--- src/rtl/seq_mult_ctrl.sv ---
// Self-controlled shift-and-add multiplier with valid/ready handshakes and a
// runtime signed/unsigned mode; control FSM, iteration counter and datapath in one block.
module seq_mult_ctrl #(
    parameter int WIDTH = 8
) (
    input  logic                 clk,
    input  logic                 rst_n,
    input  logic                 in_valid,
    output logic                 in_ready,
    input  logic                 signed_mode,
    input  logic [WIDTH-1:0]     op_b,
    input  logic [WIDTH-1:0]     op_q,
    output logic                 out_valid,
    input  logic                 out_ready,
    output logic [2*WIDTH-1:0]   product,
    output logic                 busy
);

    localparam int CW = $clog2(WIDTH + 1);

    typedef enum logic [1:0] {IDLE, CALC, ADJ, DONE} state_t;

    state_t           state;
    logic [WIDTH-1:0] a_reg;
    logic [WIDTH-1:0] q_reg;
    logic [WIDTH-1:0] b_reg;
    logic [CW-1:0]    cnt;
    logic             neg;

    logic [WIDTH-1:0] b_mag;
    logic [WIDTH-1:0] q_mag;
    logic [WIDTH:0]   sum;

    // The magnitude of the most-negative operand still fits as an unsigned WIDTH-bit value.
    assign b_mag = (signed_mode && op_b[WIDTH-1]) ? -op_b : op_b;
    assign q_mag = (signed_mode && op_q[WIDTH-1]) ? -op_q : op_q;

    // The carry out of the add becomes the new A[MSB] in the same cycle's shift.
    assign sum = q_reg[0] ? ({1'b0, a_reg} + {1'b0, b_reg}) : {1'b0, a_reg};

    always_ff @(posedge clk or negedge rst_n) begin
        if (!rst_n) begin
            state   <= IDLE;
            a_reg   <= '0;
            q_reg   <= '0;
            b_reg   <= '0;
            cnt     <= '0;
            neg     <= 1'b0;
            product <= '0;
        end else begin
            case (state)
                IDLE: begin
                    if (in_valid) begin
                        b_reg <= b_mag;
                        q_reg <= q_mag;
                        a_reg <= '0;
                        cnt   <= CW'(WIDTH);
                        neg   <= signed_mode & (op_b[WIDTH-1] ^ op_q[WIDTH-1]);
                        state <= CALC;
                    end
                end
                CALC: begin
                    a_reg <= sum[WIDTH:1];
                    q_reg <= {sum[0], q_reg[WIDTH-1:1]};
                    cnt   <= cnt - CW'(1);
                    if (cnt == CW'(1)) begin
                        state <= ADJ;
                    end
                end
                ADJ: begin
                    product <= neg ? -{a_reg, q_reg} : {a_reg, q_reg};
                    state   <= DONE;
                end
                DONE: begin
                    if (out_ready) begin
                        state <= IDLE;
                    end
                end
                default: state <= IDLE;
            endcase
        end
    end

    assign in_ready  = (state == IDLE);
    assign out_valid = (state == DONE);
    assign busy      = (state == CALC) || (state == ADJ);

endmodule

--- config.mk ---
export PLATFORM = ihp-sg13g2
export DESIGN_NAME = seq_mult_ctrl
export DESIGN_NICKNAME = d
export VERILOG_FILES = /design/src/rtl/seq_mult_ctrl.sv
export SDC_FILE = /design/constraint.sdc
export NUM_CORES = 1
export LEC_CHECK = 0
export BUFFER_PORTS_ARGS = -buffer_cell sg13g2_buf_2
export CAP_MARGIN = 10
export CORE_ASPECT_RATIO = 0.8
export CORE_MARGIN = 22
export CORE_UTILIZATION = 54
export CTS_CLUSTER_SIZE = 6
export DETAILED_ROUTE_END_ITERATION = 10
export PLACE_DENSITY = 0.77
export SYNTH_ARGS = -nofsm -noshare
export SYNTH_HDL_FRONTEND = slang
export SYNTH_SLANG_ARGS = --single-unit
--- constraint.sdc ---
create_clock -name clk -period 2.2 [get_ports clk]
set_clock_uncertainty 0.15 [all_clocks]
set_input_delay 0.33 -clock clk [delete_from_list [all_inputs] [get_ports clk]]
set_output_delay 0.33 -clock clk [all_outputs]
set_load 0.02 [all_outputs]
==> results.json, run 1 <==
{
  "rsz0062_at_grt": "no",
  "slew_violations": 0,
  "syn_nets": 372,
  "synthSimpleGateAreaFrac_pct": 22.9,
  "final_cells": 408,
  "core_um2": 9510,
  "cts.sinks": 47,
  "synth-compound-area-share_pct": 17.2,
  "cts_buffers": 9,
  "arrival_ns": 1.68,
  "synth_cell_types": 27,
  "regMostFlops": "product",
  "period_needed_ns": 1.72,
  "final_common_cell": "o21ai_1",
  "post-route-period-util_pct": 78.0,
  "cts.htree.levels": 3,
  "layout.nets": 430,
  "hpwl_mm": 7.44,
  "tns_ns": 0,
  "grt_pass1_vias": 2494,
  "route.detailed.drc": 0,
  "drv_fanout": 0,
  "cts_buffer_depth": 2,
  "first_pass_iters": 4,
  "ys_seq_area_share_pct": 44.4,
  "ant_nets": 0,
  "leakage_nw": 261,
  "relSlewSlack_pct": 83.4,
  "path_clk_slew_ns": 0.05,
  "largest_reg_flops": 16,
  "required_ns": 2.17,
  "netlist_area_um2": 5190,
  "status": "complete, no violations",
  "worstSkewPairLatency_ns": 0.23,
  "ys_ff_latch": 47,
  "syn2layout_area_growth_pct": 10.5,
  "hold_slack_ns": 0.132,
  "grt_max_degree": 9,
  "die_h_um": 132,
  "synth_area_per_cell_um2": 14.8,
  "grt_overflow": 0,
  "mostFrequentLayoutCells": "o21ai_1 (52), nand2_1 (47), dfrbpq_1 (47)",
  "ctsResizeCount": 0,
  "io_pins": 40,
  "synth_comb_area_leader": "simple AND/OR/NAND/NOR gates",
  "root_buffer": "buf_4",
  "cp-end-kind": "register",
  "synthFlopType": "dfrbpq_1",
  "metal4_usage_pct": 0,
  "timing.fmax_mhz": 582,
  "start_kind": "register",
  "hold_buffers": 0,
  "grtUsagemetal2_pct": 15.4,
  "dp_cells": 398,
  "routed_wl_mm": 9.17,
  "layout-drive-gt1-share_pct": 12.5,
  "max_cap_violations": 0,
  "grt-busiest-layer": "Metal2",
  "die_area_um2": 20200,
  "power.density_nw_per_um2": 647,
  "viasPerCell": 6.25,
  "grt_pass1_wl_mm": 14.7,
  "hp-class": "reg -> reg",
  "finalSetupViolations": 0,
  "syn_inst": 351,
  "hold_viol": 0,
  "cts_tree": "done",
  "grt_antenna_before_repair": 0,
  "start_util_pct": 54.5,
  "postCtsSetupBuffers": 0,
  "yosys_warnings": 1,
  "io_buffers": 39,
  "ir_drop_mv": 8.38,
  "synthXorXnorAreaFrac_pct": 10.1,
  "post_drt_wl_per_cell_um": 22.5,
  "worstSetupPathType": "reg -> reg",
  "place.gp.congestion": 0.509,
  "crit_path_max_fanout": 7,
  "rows": 23,
  "use_metal3_pct": 10.6,
  "track_usage_pct": 6.34,
  "synthMuxAreaShare_pct": 0.699,
  "die_x_um": 154,
  "initialDrtViolationCount": 128,
  "vias": 2551,
  "tightest_slew_ns": 0.415,
  "taps": 0,
  "antenna_cells": 0
}
report_power, final:
| part | internal (W) | total, W | switching, W |
|---|---|---|---|
| sequential | 0.00170 | 0.00194 | 0.000237 |
| combinational | 0.000595 | 0.00144 | 0.000841 |
| clock | 0.000152 | 0.000335 | 0.000183 |
metal layers:
layer | wire [µm] | up-vias
Metal1 | - | 1354
Metal5 | 0 | -
Metal2 | 4720 | 1153
Metal4 | 147 | 0
Metal3 | 4310 | 44
worst max-delay path, cell delays in order (launching register included):
cell and delay [ns]:
dfrbpq_1 0.26, and2_1 0.18, a221oi_1 0.09, a221oi_1 0.38, nand2_1 0.12, a221oi_1 0.21, nand4_1 0.15, nand3b_1 0.06
logic make-up after synthesis:
kind of cell / Yosys count
and+or+nand+nor: 137
muxes: 2
buffers and inverters: 38
AOI/OAI and AO/OA: 91
xor gates and xnor gates: 36
DFF: 47
path summary, 6_finish.rpt:
kind,from,end,slack (ns),depth (start not counted)
setup / recovery,a_reg[0],a_reg[6],0.48,7
hold / removal,b_reg[6],b_reg[6],0.13,2
setup reg to reg,a_reg[0],a_reg[6],0.48,7
hold reg to reg,b_reg[6],b_reg[6],0.13,2
max in group asynchronous,rst_n,product[14],1.20,3
min in group asynchronous,rst_n,q_reg[1],0.18,1
cell usage after synthesis (4+ instances only):
library cell | count | share of area [%]
a21o_1 | 5 | 1.2
a21oi_1 | 17 | 3.0
a221oi_1 | 5 | 1.4
a22oi_1 | 12 | 2.5
buf_1 | 17 | 2.4
dfrbpq_1 | 47 | 44
inv_1 | 18 | 1.9
nand2_1 | 47 | 6.6
nand2b_1 | 8 | 1.4
nand3_1 | 10 | 1.7
nand3b_1 | 6 | 1.5
nand4_1 | 8 | 1.7
nor2_1 | 23 | 3.2
nor2b_1 | 11 | 1.9
nor3_1 | 9 | 1.6
nor4_1 | 4 | 0.84
o21ai_1 | 52 | 9.1
or2_1 | 4 | 0.70
xnor2_1 | 23 | 6.4
xor2_1 | 13 | 3.6
final cells by class:
type | instances | area (µm²)
inverter | 18 | 98.0
clock inverter | 1 | 5.44
fill | 526 | 3780
multi-input combinational | 266 | 2640
sequential | 47 | 2300
timing repair buffer | 67 | 561
clock buffer | 9 | 131
metrics by stage:
| stage | setup slack, ns | power, W | cell area [µm²] | utilization [%] |
|---|---|---|---|---|
| after floorplan | 0.800 | 0.00296 | 5190 | - |
| after global placement | 0.611 | 0.00334 | 5600 | 58.8 |
| after detailed placement | 0.510 | 0.00340 | 5600 | 58.8 |
| after CTS | 0.496 | 0.00373 | 5740 | 60.3 |
| after global routing | 0.414 | 0.00396 | 5740 | 60.3 |
| final | 0.483 | 0.00371 | 5740 | 60.3 |
Note: power is estimated with default switching activity, not from simulation.
==> run 2, diff against run 1 <==
--- a/config.mk
+++ b/config.mk
@@ -9,10 +9,10 @@
 export CAP_MARGIN = 10
 export CORE_ASPECT_RATIO = 0.8
 export CORE_MARGIN = 22
-export CORE_UTILIZATION = 54
+export CORE_UTILIZATION = 53
 export CTS_CLUSTER_SIZE = 6
 export DETAILED_ROUTE_END_ITERATION = 10
-export PLACE_DENSITY = 0.77
+export PLACE_DENSITY = 0.78
 export SYNTH_ARGS = -nofsm -noshare
 export SYNTH_HDL_FRONTEND = slang
 export SYNTH_SLANG_ARGS = --single-unit
==> constraint.sdc (replaced) <==
create_clock -name clk -period 1.45 [get_ports clk]
set_clock_uncertainty 0.15 [all_clocks]
set_input_delay 0.2175 -clock clk [delete_from_list [all_inputs] [get_ports clk]]
set_output_delay 0.2175 -clock clk [all_outputs]
set_load 0.02 [all_outputs]
==> results.json, run 2 (same netlist as run 1, synthesis figures left out) <==
{
  "status": "finished with violations",
  "violations": "negative setup slack",
  "tightest_slew_ns": 0.279,
  "crit_path_max_fanout": 3,
  "io_pins": 40,
  "pwr-share-seq_pct": 49.0,
  "routed_wl_mm": 9.62,
  "rows": 23,
  "final_cells": 443,
  "root_buffer": "buf_4",
  "syn2layout_area_growth_pct": 17.2,
  "switchingPower_w": 0.00201,
  "io_buffers": 39,
  "holdPathStages": 2,
  "cts_buffer_depth": 2,
  "required_ns": 1.41,
  "reg2reg_depth": 7,
  "timing.fmax_mhz": 686,
  "mostFrequentLayoutCells": "buf_1 (53), o21ai_1 (52), buf_2 (46)",
  "p_clk_share_pct": 8.4,
  "drv_fanout": 0,
  "grt_overflow": 0,
  "layout-drive-gt1-share_pct": 15.6,
  "grt_pass1_wl_mm": 15.3,
  "layout.nets": 465,
  "viasPerCell": 6.02,
  "rr_endpoint": "product[15]",
  "hp-class": "in -> reg",
  "path_clk_slew_ns": 0.05,
  "worst_slack_ns": -0.00690,
  "worstSetupPathType": "reg -> reg",
  "largest_reg_flops": 16,
  "arrival_ns": 1.42,
  "grt_antenna_before_repair": 0,
  "die_h_um": 133,
  "final_common_cell": "buf_1",
  "antenna_cells": 0,
  "finalSetupViolations": 1,
  "start_kind": "register",
  "grt_pass1_vias": 2653,
  "relSlewSlack_pct": 88.9,
  "leakage_nw": 247,
  "hpwl_mm": 7.60,
  "ir_drop_mv": 14.6,
  "die_x_um": 155,
  "min_to": "b_reg[0]",
  "first_pass_iters": 4,
  "hold_viol": 0,
  "start_util_pct": 54.1,
  "max_cap_violations": 0,
  "grt_max_degree": 9,
  "cts_tree": "done",
  "route.detailed.drc": 0,
  "cts.htree.levels": 3,
  "track_usage_pct": 6.42,
  "timing.rr.start": "q_reg[0]",
  "taps": 0,
  "post_drt_wl_per_cell_um": 21.7,
  "cp-end-kind": "register",
  "post-route-period-util_pct": 100,
  "netSwitchingFraction_pct": 34.0,
  "hold_slack_ns": 0.0415,
  "cts_buffers": 9,
  "hold_buffers": 0,
  "regMostFlops": "product",
  "ant_nets": 0,
  "die_area_um2": 20500,
  "place.gp.congestion": 0.507,
  "power.density_nw_per_um2": 972,
  "dp_cells": 425,
  "internal-power_w": 0.00390,
  "comb_power_share_pct": 42.6,
  "vias": 2667,
  "period_needed_ns": 1.46,
  "rsz0062_at_grt": "yes",
  "hp-start": "op_b[0]",
  "initialDrtViolationCount": 110,
  "r2r_slack_ns": -0.007,
  "cts.sinks": 47,
  "worstSkewPairLatency_ns": 0.24,
  "slew_violations": 0,
  "core_um2": 9600
}
==> run 2: cell count changes in the layout (fill, tap and decap cells not counted), moves of 3 or more <==
cell and change:
buf_2 +5, dfrbpq_2 +3, buf_1 +27, dfrbpq_1 -3
==> run 2: per-stage QoR <==
step	setup TNS, ns	utilization [%]	setup slack (ns)	power (W)	instance area [µm²]
6_report	-0.00690	63.4	-0.00690	0.00592	6080
5_1_grt	-0.300	63.4	-0.0807	0.00629	6080
4_1_cts	0	62.2	0.000101	0.00584	5970
3_5_place_dp	-0.0110	60.8	-0.0110	0.00533	5830
3_3_place_gp	0	60.8	0.0333	0.00526	5830
2_1_floorplan	0	-	0.0496	0.00449	5190
==> run 2: repair_timing <==
item                       4_1_cts  5_1_grt
gates cloned                     0        0
setup endpoints to repair        2        9
pin swaps                        1       10
setup buffers                    0        8
gates resized for setup          2       11
==> run 2: layer usage <==
layer | global-route usage, % | wire length (µm)
Metal3 | 11.6 | 4690
Metal5 | 0 | 0
Metal2 | 14.4 | 4760
Metal4 | 0 | 163
==> run 2: worst max-delay path, cell delays in order, from the launching register on <==
cell and delay [ns]:
dfrbpq_1 0.19, or4_1 0.23, nor4_2 0.14, nand4_1 0.17, nand2b_1 0.14, o21ai_1 0.12
xor2_1 0.13, o21ai_1 0.07
==> run 2: worst max-delay path by stage <==
stage                         from          end  slack, ns  depth (start not counted)
after floorplan           q_reg[1]  product[15]       0.05                          7
after global placement    b_reg[0]     a_reg[6]       0.03                          8
after detailed placement  q_reg[0]  product[15]      -0.01                          7
after CTS                 q_reg[0]  product[15]     0.0001                          7
after global routing      q_reg[0]  product[15]      -0.08                          7
final                     q_reg[0]  product[15]     -0.007                          7
==> run 2: power by group through the flow <==
stage	clock network (W)	logic, W	registers (W)
final	0.000500	0.00252	0.00290
after global routing	0.000554	0.00278	0.00295
after CTS	0.000513	0.00244	0.00289
after detailed placement	0	0.00242	0.00291
after global placement	0	0.00237	0.00289
after floorplan	0	0.00154	0.00295
==> run 2: layout make-up <==
type                    instances  area, µm²
repair buffers                102        864
clock inverters                 1       5.44
inverters                      18       98.0
multi-input cells             266       2680
flip-flops and latches         47       2310
fillers                       525       3510
clock buffers                   9        131
